--- config.mk ---
export PLATFORM = ihp-sg13g2
export DESIGN_NAME = mem_stage_ctrl
export DESIGN_NICKNAME = d
export VERILOG_FILES = /design/src/rtl/mem_stage_ctrl.sv
export SDC_FILE = /design/constraint.sdc
export NUM_CORES = 1
export LEC_CHECK = 0
export ABC_AREA = 1
export BUFFER_PORTS_ARGS = -buffer_cell sg13g2_buf_4
export CAP_MARGIN = 20
export CELL_PAD_IN_SITES_DETAIL_PLACEMENT = 1
export CELL_PAD_IN_SITES_GLOBAL_PLACEMENT = 1
export CORE_AREA = 20 20 186 189
export DETAILED_ROUTE_END_ITERATION = 8
export DIE_AREA = 0 0 206 209
export PLACE_DENSITY = 0.83
export SLEW_MARGIN = 30
export SYNTH_ARGS = -nofsm -noshare
export SYNTH_HDL_FRONTEND = slang
export SYNTH_SLANG_ARGS = --single-unit
--- constraint.sdc ---
create_clock -name clk_i -period 1.3 [get_ports clk_i]
set_clock_uncertainty 0.15 [all_clocks]
set_input_delay 0.39 -clock clk_i [delete_from_list [all_inputs] [get_ports clk_i]]
set_output_delay 0.39 -clock clk_i [all_outputs]
set_load 0.1 [all_outputs]
--- src/rtl/mem_stage_ctrl.sv ---
// MEM-stage controller: issues word-aligned loads/stores over a req/ack port,
// stalls the pipeline until completion, and flags misaligned or timed-out accesses.
module mem_stage_ctrl #(
  parameter int unsigned TIMEOUT = 16
) (
  input  logic        clk_i,
  input  logic        rst_i,
  input  logic        MemRead_i,
  input  logic        MemWrite_i,
  input  logic [31:0] addr_i,
  input  logic [31:0] wdata_i,
  input  logic        RegWrite_i,
  input  logic        MemtoReg_i,
  input  logic [4:0]  RdAddr_i,
  output logic [31:0] alu_o,
  output logic [31:0] rdata_o,
  output logic        RegWrite_o,
  output logic        MemtoReg_o,
  output logic [4:0]  RdAddr_o,
  output logic        stall_o,
  output logic        err_o,
  output logic        mem_req_o,
  output logic        mem_we_o,
  output logic [31:0] mem_addr_o,
  output logic [31:0] mem_wdata_o,
  input  logic        mem_ack_i,
  input  logic [31:0] mem_rdata_i
);

  localparam logic [1:0] S_IDLE = 2'd0;
  localparam logic [1:0] S_BUSY = 2'd1;
  localparam logic [1:0] S_DONE = 2'd2;

  localparam logic [7:0] CNT_LAST = 8'(TIMEOUT - 1);

  logic [1:0]  r_state;
  logic [7:0]  r_cnt;
  logic        r_req;
  logic        r_we;
  logic [31:0] r_addr;
  logic [31:0] r_wdata;
  logic [31:0] r_rdata;
  logic        r_err;

  logic w_idle;
  logic w_busy;
  logic w_access;
  logic w_aligned;
  logic w_start;
  logic w_misal;
  logic w_ack;
  logic w_tmo;
  logic w_stall;

  assign w_idle    = (r_state == S_IDLE);
  assign w_busy    = (r_state == S_BUSY);
  assign w_access  = MemRead_i | MemWrite_i;
  assign w_aligned = (addr_i[1:0] == 2'b00);
  assign w_start   = w_idle & w_access & w_aligned;
  assign w_misal   = w_idle & w_access & ~w_aligned;
  // ack has priority over a timeout landing in the same cycle
  assign w_ack     = w_busy & mem_ack_i;
  assign w_tmo     = w_busy & ~mem_ack_i & (r_cnt == CNT_LAST);
  assign w_stall   = w_start | w_busy;

  always_ff @(posedge clk_i) begin
    if (rst_i) begin
      r_state <= S_IDLE;
      r_cnt   <= 8'd0;
      r_req   <= 1'b0;
      r_we    <= 1'b0;
      r_addr  <= 32'd0;
      r_wdata <= 32'd0;
      r_rdata <= 32'd0;
      r_err   <= 1'b0;
    end else begin
      case (r_state)
        S_IDLE: begin
          if (w_start) begin
            r_state <= S_BUSY;
            r_cnt   <= 8'd0;
            r_req   <= 1'b1;
            r_we    <= MemWrite_i;
            r_addr  <= addr_i;
            r_wdata <= wdata_i;
          end else if (w_misal) begin
            r_err <= 1'b1;
          end
        end
        S_BUSY: begin
          if (w_ack) begin
            r_state <= S_DONE;
            r_req   <= 1'b0;
            if (!r_we) r_rdata <= mem_rdata_i;
          end else if (w_tmo) begin
            r_state <= S_DONE;
            r_req   <= 1'b0;
            r_err   <= 1'b1;
            if (!r_we) r_rdata <= 32'd0;
          end else begin
            r_cnt <= r_cnt + 8'd1;
          end
        end
        S_DONE: begin
          r_state <= S_IDLE;
        end
        default: begin
          r_state <= S_IDLE;
          r_req   <= 1'b0;
        end
      endcase
    end
  end

  assign alu_o       = addr_i;
  assign rdata_o     = r_rdata;
  assign MemtoReg_o  = MemtoReg_i;
  assign RdAddr_o    = RdAddr_i;
  assign RegWrite_o  = RegWrite_i & ~w_stall & ~w_misal;
  assign stall_o     = w_stall;
  assign err_o       = r_err;
  assign mem_req_o   = r_req;
  assign mem_we_o    = r_we;
  assign mem_addr_o  = r_addr;
  assign mem_wdata_o = r_wdata;

endmodule

# == After elaboration in Yosys (flattened, before gate mapping) ==
# Cells that the tools add are included.
# word_totals
regBits,109
output_inout_bits,139
word_cells,67
# op_classes
addsub,1
eq_ne,12
muxes,21
bitwise,15
reduce_logical,10
# ops
operator,n
2-to-1 mux 32 bit,4
2-to-1 mux 8 bit,3
case mux 8 bit (2 select lines),1
!= test 2 bit (second input constant),5
adder 8 x 1 -> 8 bit (second input constant),1
AND 1 bit,8
equality test 8 x 4 -> 1 bit (second input constant),1
AND reduction 4 bit,2
2-to-1 mux 1 bit,7
2-to-1 mux 2 bit,3
!= test 2 x 1 -> 1 bit (second input constant),3
inverter 1 bit,5
AND reduction 5 bit,1
logical NOT 2 bit,2
case mux 2 bit (2 select lines),1
AND reduction 2 bit,2
nonzero test 2 bit,2
!= test 3 x 1 -> 1 bit (second input constant),1
case mux 1 bit (3 select lines),1
AND reduction 3 bit,1
equality test 2 x 1 -> 1 bit (second input constant),1
equality test 2 bit (second input constant),1
OR 1 bit,2
case mux 1 bit (2 select lines),1

# == Longest topological paths before layout ==
# Gate-level depths: netlist of run 1.
# depth
ltp_word,7
mapped_depth,10
mapped_depth_nobuf,10

# == Worst setup path before layout of run 1 ==
# OpenSTA, ideal clock, no wires.
# synth_path
kind,input -> output
from,in MemWrite_i
to,out RegWrite_o
t_arrival_ns,2.365
required_time_ns,0.760
slack_ns,-1.605
stages,6
path_buffers,1
path_cell_list,nor2_1 nor3_1 nand2_1 buf_1 a21oi_1 nor3_1
# synth_between
elab_chain_len,7
# synth_lines
item,line,rtl
start: declaration,9,"input logic MemWrite_i,"
OR 1 bit,57,assign w_access = MemRead_i | MemWrite_i;
AND 1 bit (2 in a row),59,assign w_start = w_idle & w_access & w_aligned;
OR 1 bit,64,assign w_stall = w_start | w_busy;
named net stall_o,20,"output logic stall_o,"
inverter 1 bit,119,assign RegWrite_o = RegWrite_i & ~w_stall & ~w_misal;
AND 1 bit (2 in a row),119,
end: declaration,17,"output logic RegWrite_o,"
# The timed path passes the listed nets, and every way through them passes these cells.

# == Final worst setup path of run 1 ==
# layout_path
from,in MemWrite_i
to,out RegWrite_o
# layout_between
elab_chain_len,7
# layout_lines
item,line
OR 1 bit (*),57
AND 1 bit (*),"59, 60"
AND 1 bit,59
OR 1 bit,64
inverter 1 bit,119
AND 1 bit,119
AND 1 bit (*),119
# Mark *: on every way between the ends. The rest lies on a longest branch, timed or not.

==> results by group, run 1 <==
Outcome
  • Result of the run: complete, but fails checks
  • Failing checks: fanout limit, setup timing

Timing
  • Pins over their fanout limit: 1
  • Worst setup margin: -207 ps
  • Final Hold Vio Count: 0
  • Setup repair after global routing missed its margin: true
  • Worst relative slew slack: 0.906
  • Tcrit/Tclk final: 1.16
  • Achievable frequency: 664 MHz
  • Final setup violating endpoints: 34
  • Number of slew-limit violations in the final report: 0
  • Final worst path period need: 1510 ps
  • Tightest Pin Transition: 235 ps

Setup path
  • Delay contributed by the slowest stage of the critical path: 120 ps
  • Flop-to-flop setup slack: -30 ps
  • Startpoint of the worst register-to-register path: r_state[1]
  • Most common cell type on the critical path: sg13g2_nor3_2
  • Critical Path Fanout Max: 2
  • Slowest cell on the critical path: sg13g2_nor3_2
  • Capturing instance or port of the critical path: RegWrite_o
  • Worst EP required: 760 ps
  • Capturing point of the worst reg2reg path: rdata_o[28]
  • Kind of critical path: in -> out
  • Launch point of the critical path: MemWrite_i
  • Category of the worst setup path capture point: primary output
  • Launching element type of the critical path: primary input
  • Number of cells on the worst reg-to-reg path: 12
  • Worst-path cell chain: buf_4 -> nor2_2 -> nor3_2 -> nand2_2 -> a21oi_2 -> nor3_2 -> buf_8
  • Arrival time of the worst setup path: 970 ps

Drt
  • Sum of Metal4 wire segment lengths after detailed routing: 52 um
  • Detailed-route DRC error count: 0
  • Average routed wire per standard cell: 26.2 um
  • Sum of Metal3 wire segment lengths after detailed routing: 11300 um
  • Via count: 4449
  • Metal2 wire length: 13400 um
  • Wirelength, routed: 24700 um
  • Highest routing layer actually used: Metal4
  • Count of nets left with antenna violations after detail routing: 0
  • Average via count per standard cell: 4.71
  • Iteration-0 DRC Markers: 171
  • DR pass1 iterations: 4

Power and ir drop
  • Total power: 9210 uW
  • Peak ir drop on the vdd network: 9140 uV
  • Power per cell area: 615 nW/um2
  • Leakage power: 0.826 uW

GRT
  • Overflow left after global routing: 0
  • Antenna violations before repair: 0
  • Wire length of the first global-routing pass: 36300 um
  • Pin count of the biggest net entering global routing: 17
  • All-layer global routing usage: 0.0758
  • Vias in the first global route: 4964

Clocking
  • Hold buffer count at CTS: 0
  • TritonCTS buffer count: 17
  • Clock Path Buffers: 2
  • Sinks on the clock net: 109
  • Clock slew seen by the registers of the worst setup and hold paths: 30 ps
  • Number of levels in the clock H-tree: 4
  • Root buffer cell: sg13g2_buf_8
  • CTS tree: built
  • Source-to-sink clock delay at the later pin of the worst-skew pair: 300 ps

Layout
  • Final core occ: 0.544
  • Area Growth Syn to Fin: 62.0%
  • Antenna fix cells: 0
  • Area of all sequential standard cells: 5350 um2
  • Proportion of layout cells with a drive suffix above 1: 0.424
  • Final-stage net count: 1051
  • Leading cell type in the layout, fill and taps excluded: sg13g2_buf_4
  • Area used by multi-input combinational logic: 2880 um2
  • Most frequent cells in the layout: 240 x sg13g2_buf_4, 109 x sg13g2_tiehi, 104 x sg13g2_dfrbpq_1
  • Post-route cell area: 15000 um2
  • Final-layout fill cell count: 1835

Job
  • Max capacitance violation total: 0

Logic synthesis
  • Post-synthesis area per instance: 16.7 um2
  • Number of register bits inferred by synthesis: 109
  • Gate Count Post-Synth: 552
  • Yosys warns: 1
  • Sequential area share after synthesis: 0.578
  • Library cells used by synthesis: 25
  • Area of the mapped netlist: 9240 um2

Placement
  • Area of placed instances: 13800 um2
  • Minimum setup slack after placement: -220 ps
  • DP Wirelength: 20500 um
  • Placer Congestion: 0.566
  • Port-buffer cells: 234

Worst hold path
  • Worst hold stages: 2
  • Hold crit path type: in -> reg

Floorplan
  • Die outline area: 43100 um2
  • Horizontal die dimension: 206 um
  • Area of the core: 27500 um2
  • Die H: 209 um
  • Starting density of the core: 0.336
  • Core Rows: 44
  • Count of pins on the block boundary: 247
  • Number of well-tap cells placed: 0
-- cells by family after synthesis --
| kind of cell | count (synthesis) | synth area share |
|---|---|---|
| compound gates | 174 | 0.190 |
| buf+inv | 150 | 0.119 |
| simple gates | 118 | 0.113 |
| flops | 109 | 0.578 |
| other cells | 1 | 0.000785 |
-- stage by stage --
step	cells	setup TNS [ps]	hold slack (ps)
6_report	944	-789	117
5_1_grt	944	-4030	97.7
4_1_cts	929	-409	101
3_5_place_dp	906	-13900	130
3_3_place_gp	906	-10800	128
2_1_floorplan	660	-982	122
-- final cells by class --
cell class	count	area share
flip-flops and latches	109	0.357
tie cells	109	0.0528
clock inverters	3	0.00109
clock buffers	17	0.0500
inverters	80	0.0297
repair buffers	334	0.317
multi-input cells	292	0.192
-- critical path: cells and delay by family --
kind / cells / cell delay, ps
simple gates: 4 / 290
buf+inv: 2 / 180
compound gates: 1 / 110
-- synth_stat cells --
cell | n | area (um2)
sg13g2_nor2_2 | 5 | 54.4
sg13g2_nor3_1 | 3 | 27.2
sg13g2_nand3_1 | 3 | 27.2
sg13g2_buf_2 | 4 | 36.3
sg13g2_dfrbpq_1 | 109 | 5340
sg13g2_and3_1 | 2 | 25.4
sg13g2_nand4_1 | 2 | 21.8
sg13g2_inv_2 | 1 | 7.26
sg13g2_inv_1 | 78 | 425
sg13g2_nand2_2 | 33 | 359
sg13g2_nor3_2 | 1 | 16.3
sg13g2_buf_16 | 3 | 136
sg13g2_nand2b_2 | 1 | 14.5
sg13g2_buf_8 | 1 | 23.6
sg13g2_o21ai_1 | 67 | 608
sg13g2_nor2b_1 | 2 | 18.1
sg13g2_a21oi_1 | 75 | 680
sg13g2_nor2b_2 | 1 | 12.7
sg13g2_nand2_1 | 50 | 363
sg13g2_tiehi | 1 | 7.26
sg13g2_buf_4 | 1 | 14.5
sg13g2_nor2_1 | 15 | 109
sg13g2_buf_1 | 61 | 443
sg13g2_a21oi_2 | 32 | 464
sg13g2_inv_4 | 1 | 10.9
-- how the worst min path moves through the flow --
stage / startpoint / endpoint
after floorplan: r_cnt[3] / r_cnt[3]
after global placement: mem_wdata_o[28] / mem_wdata_o[28]
after detailed placement: mem_addr_o[0] / mem_addr_o[0]
after CTS: mem_rdata_i[31] / rdata_o[31]
after global routing: mem_rdata_i[31] / rdata_o[31]
final: rst_i / mem_req_o
-- flip-flops by register name (all words and copies together), names as in the netlist --
| signal | cells |
|---|---|
| r_state | 2 |
| err_o | 1 |
| mem_wdata_o | 32 |
| rdata_o | 32 |
| mem_req_o | 1 |
| r_cnt | 8 |
| mem_addr_o | 32 |
| mem_we_o | 1 |
-- metal layers --
layer	vias up	GRT usage
Metal1	2499	-
Metal2	1937	0.185
Metal3	13	0.124
Metal4	0	0.000102
Metal5	-	0
-- power breakdown --
| part | total [uW] | switching [uW] | internal [uW] |
|---|---|---|---|
| clock network | 2820 | 974 | 1850 |
| registers | 4790 | 57.2 | 4740 |
| logic | 1600 | 1060 | 532 |
-- repair_timing --
item | in CTS | in global routing
cloned | 0 | 0
pin swaps | 4 | 10
setup buffers | 3 | 15
setup endpoints to repair | 31 | 40
gates resized for setup | 12 | 30
Note: power is estimated with default switching activity, not from simulation.
==> run 2, diff against run 1 <==
Settings changed: PLACE_DENSITY 0.83 to unset, PLACE_DENSITY_LB_ADDON set to 0.1.
==> results by group, run 2 (synthesis results as in run 1) <==
Floorplan
  • Starting density of the core: 0.336 (unchanged)
  • Area of the core: 27500 um2 (unchanged)
  • Horizontal die dimension: 206 um (unchanged)
  • Number of well-tap cells placed: 0 (unchanged)
  • Die outline area: 43100 um2 (unchanged)
  • Core Rows: 44 (unchanged)
  • Die H: 209 um (unchanged)
  • Count of pins on the block boundary: 247 (unchanged)

Placement
  • Placer Congestion: 0.553 (-2.2%)
  • Port-buffer cells: 234 (unchanged)
  • Area of placed instances: 13700 um2 (-0.76%)
  • DP Wirelength: 20400 um (-0.75%)
  • Minimum setup slack after placement: -225 ps (-4.55 ps)

GRT
  • Vias in the first global route: 5061 (+2.0%)
  • Antenna violations before repair: 0 (unchanged)
  • Overflow left after global routing: 0 (unchanged)
  • Pin count of the biggest net entering global routing: 17 (unchanged)
  • All-layer global routing usage: 0.0757 (about the same)
  • Wire length of the first global-routing pass: 36600 um (+0.81%)

Timing
  • Setup repair after global routing missed its margin: true
  • Achievable frequency: 650 MHz (-2.0%)
  • Tcrit/Tclk final: 1.18 (+0.0242)
  • Pins over their fanout limit: 1 (unchanged)
  • Final setup violating endpoints: 29 (-15%)
  • Number of slew-limit violations in the final report: 0 (unchanged)
  • Final Hold Vio Count: 0 (unchanged)
  • Worst setup margin: -238 ps (-31.4 ps)
  • Worst relative slew slack: 0.902 (-0.00437)
  • Tightest Pin Transition: 246 ps (+11.0 ps)
  • Final worst path period need: 1540 ps (+31.4 ps)
  • Tightest hold margin: 95.1 ps (-22.1 ps)

Setup path
  • Capturing point of the worst reg2reg path: r_cnt[3]
  • Number of cells on the worst reg-to-reg path: 12 (unchanged)
  • Startpoint of the worst register-to-register path: r_state[1]
  • Kind of critical path: in -> out
  • Category of the worst setup path capture point: primary output
  • Launching element type of the critical path: primary input
  • Arrival time of the worst setup path: 1000 ps (+30 ps)
  • Worst EP required: 760 ps (about the same)
  • Critical Path Fanout Max: 2 (unchanged)
  • Flop-to-flop setup slack: -40 ps (about the same)

Layout
  • Antenna fix cells: 0 (unchanged)
  • Proportion of layout cells with a drive suffix above 1: 0.459 (+0.0354)
  • Leading cell type in the layout, fill and taps excluded: sg13g2_buf_4
  • Post-route cell area: 15200 um2 (+1.3%)
  • Area used by multi-input combinational logic: 3000 um2 (+4.0%)
  • Final-stage net count: 1048 (-0.29%)
  • Area Growth Syn to Fin: 64.1%
  • Area of all sequential standard cells: 5350 um2 (about the same)
  • Final-layout fill cell count: 1810 (-1.4%)
  • Most frequent cells in the layout: 244 x sg13g2_buf_4, 109 x sg13g2_tiehi, 106 x sg13g2_dfrbpq_1

Drt
  • Average routed wire per standard cell: 26.2 um (-0.16%)
  • Wirelength, routed: 24600 um (-0.47%)
  • Via count: 4567 (+2.7%)
  • Iteration-0 DRC Markers: 163 (-4.7%)
  • Sum of Metal3 wire segment lengths after detailed routing: 10800 um (-4.0%)
  • Count of nets left with antenna violations after detail routing: 0 (unchanged)
  • Average via count per standard cell: 4.85 (+3.0%)
  • Detailed-route DRC error count: 0 (unchanged)
  • Metal2 wire length: 13700 um (+1.9%)
  • DR pass1 iterations: 4 (unchanged)
  • Sum of Metal4 wire segment lengths after detailed routing: 125 um (+140%)

Clocking
  • Sinks on the clock net: 109 (unchanged)
  • Hold buffer count at CTS: 0 (unchanged)
  • Source-to-sink clock delay at the later pin of the worst-skew pair: 300 ps (about the same)
  • Root buffer cell: sg13g2_buf_8
  • TritonCTS buffer count: 17 (unchanged)
  • CTS tree: built
  • Number of levels in the clock H-tree: 4 (unchanged)
  • Clock Path Buffers: 2 (unchanged)
  • Clock slew seen by the registers of the worst setup and hold paths: 30 ps (about the same)

Outcome
  • Failing checks: fanout limit, setup timing
  • Result of the run: complete, but fails checks

Worst hold path
  • Hold crit path type: in -> reg
  • Worst hold stages: 2 (unchanged)
  • Terminating pin of the worst hold path: r_cnt[2]
  • Startpoint of the tightest hold check path: rst_i

Job
  • Max capacitance violation total: 0 (unchanged)

Power and ir drop
  • Leakage power: 0.817 uW (-1.1%)
  • Power per cell area: 608 nW/um2 (-1.2%)
  • Peak ir drop on the vdd network: 6840 uV (-25%)
  • Total power: 9220 uW (+0.12%)
==> run 2: cell count changes in the layout (fill, tap and decap cells not counted), moves of 5 or more <==
cell	previous run	this run
sg13g2_buf_1	51	45
sg13g2_nand2_1	40	14
sg13g2_nand2_2	43	69
sg13g2_buf_8	23	18
==> run 2: power by group <==
group          total [uW]  internal [uW]  switching, uW
Combinational        1610            537           1080
Clock                2820           1850            967
Sequential           4790           4740           57.9
Total                9220           7120           2100
==> run 2: worst max path at each step <==
stage                from         end
3_3_place_gp   MemWrite_i  RegWrite_o
6_report       MemWrite_i  RegWrite_o
2_1_floorplan  MemWrite_i  RegWrite_o
4_1_cts        r_state[0]  RegWrite_o
3_5_place_dp   MemWrite_i  RegWrite_o
5_1_grt        r_state[1]  RegWrite_o
==> run 2: final cells by class <==
class,instances,area share
Inverter,80,0.0294
Clock inverter,3,0.00108
Clock buffer,17,0.0494
Multi-Input combinational cell,292,0.198
Timing Repair Buffer,331,0.318
Tie cell,109,0.0522
Sequential cell,109,0.352
==> run 2: worst max-delay path, cell delays in order <==
cell and delay (ps):
sg13g2_buf_4 70, sg13g2_nor2_2 30, sg13g2_nor3_2 120, sg13g2_buf_1 100
sg13g2_nor2b_2 120, sg13g2_nor3_2 60, sg13g2_buf_8 110
==> run 2: what timing repair did <==
item	4_1_cts	5_1_grt
endpoints found under the setup margin	3	110
resized for setup	24	67
pin swaps	8	13
setup buffers	6	18
==> run 2: routing by layer <==
layer	vias up	GRT usage	share of wire
Metal1	2496	-	-
Metal2	2039	0.189	0.56
Metal3	32	0.120	0.44
Metal4	0	0.000612	0.0051
Metal5	-	0	0
==> run 2: through the flow <==
step / utilization / setup TNS [ps] / std cells
3_5_place_dp: 0.497 / -12790 / 902
4_1_cts: 0.530 / -8410 / 928
2_1_floorplan: - / -982 / 660
5_1_grt: 0.551 / -4460 / 941
6_report: 0.551 / -656 / 941
3_3_place_gp: 0.497 / -10060 / 902
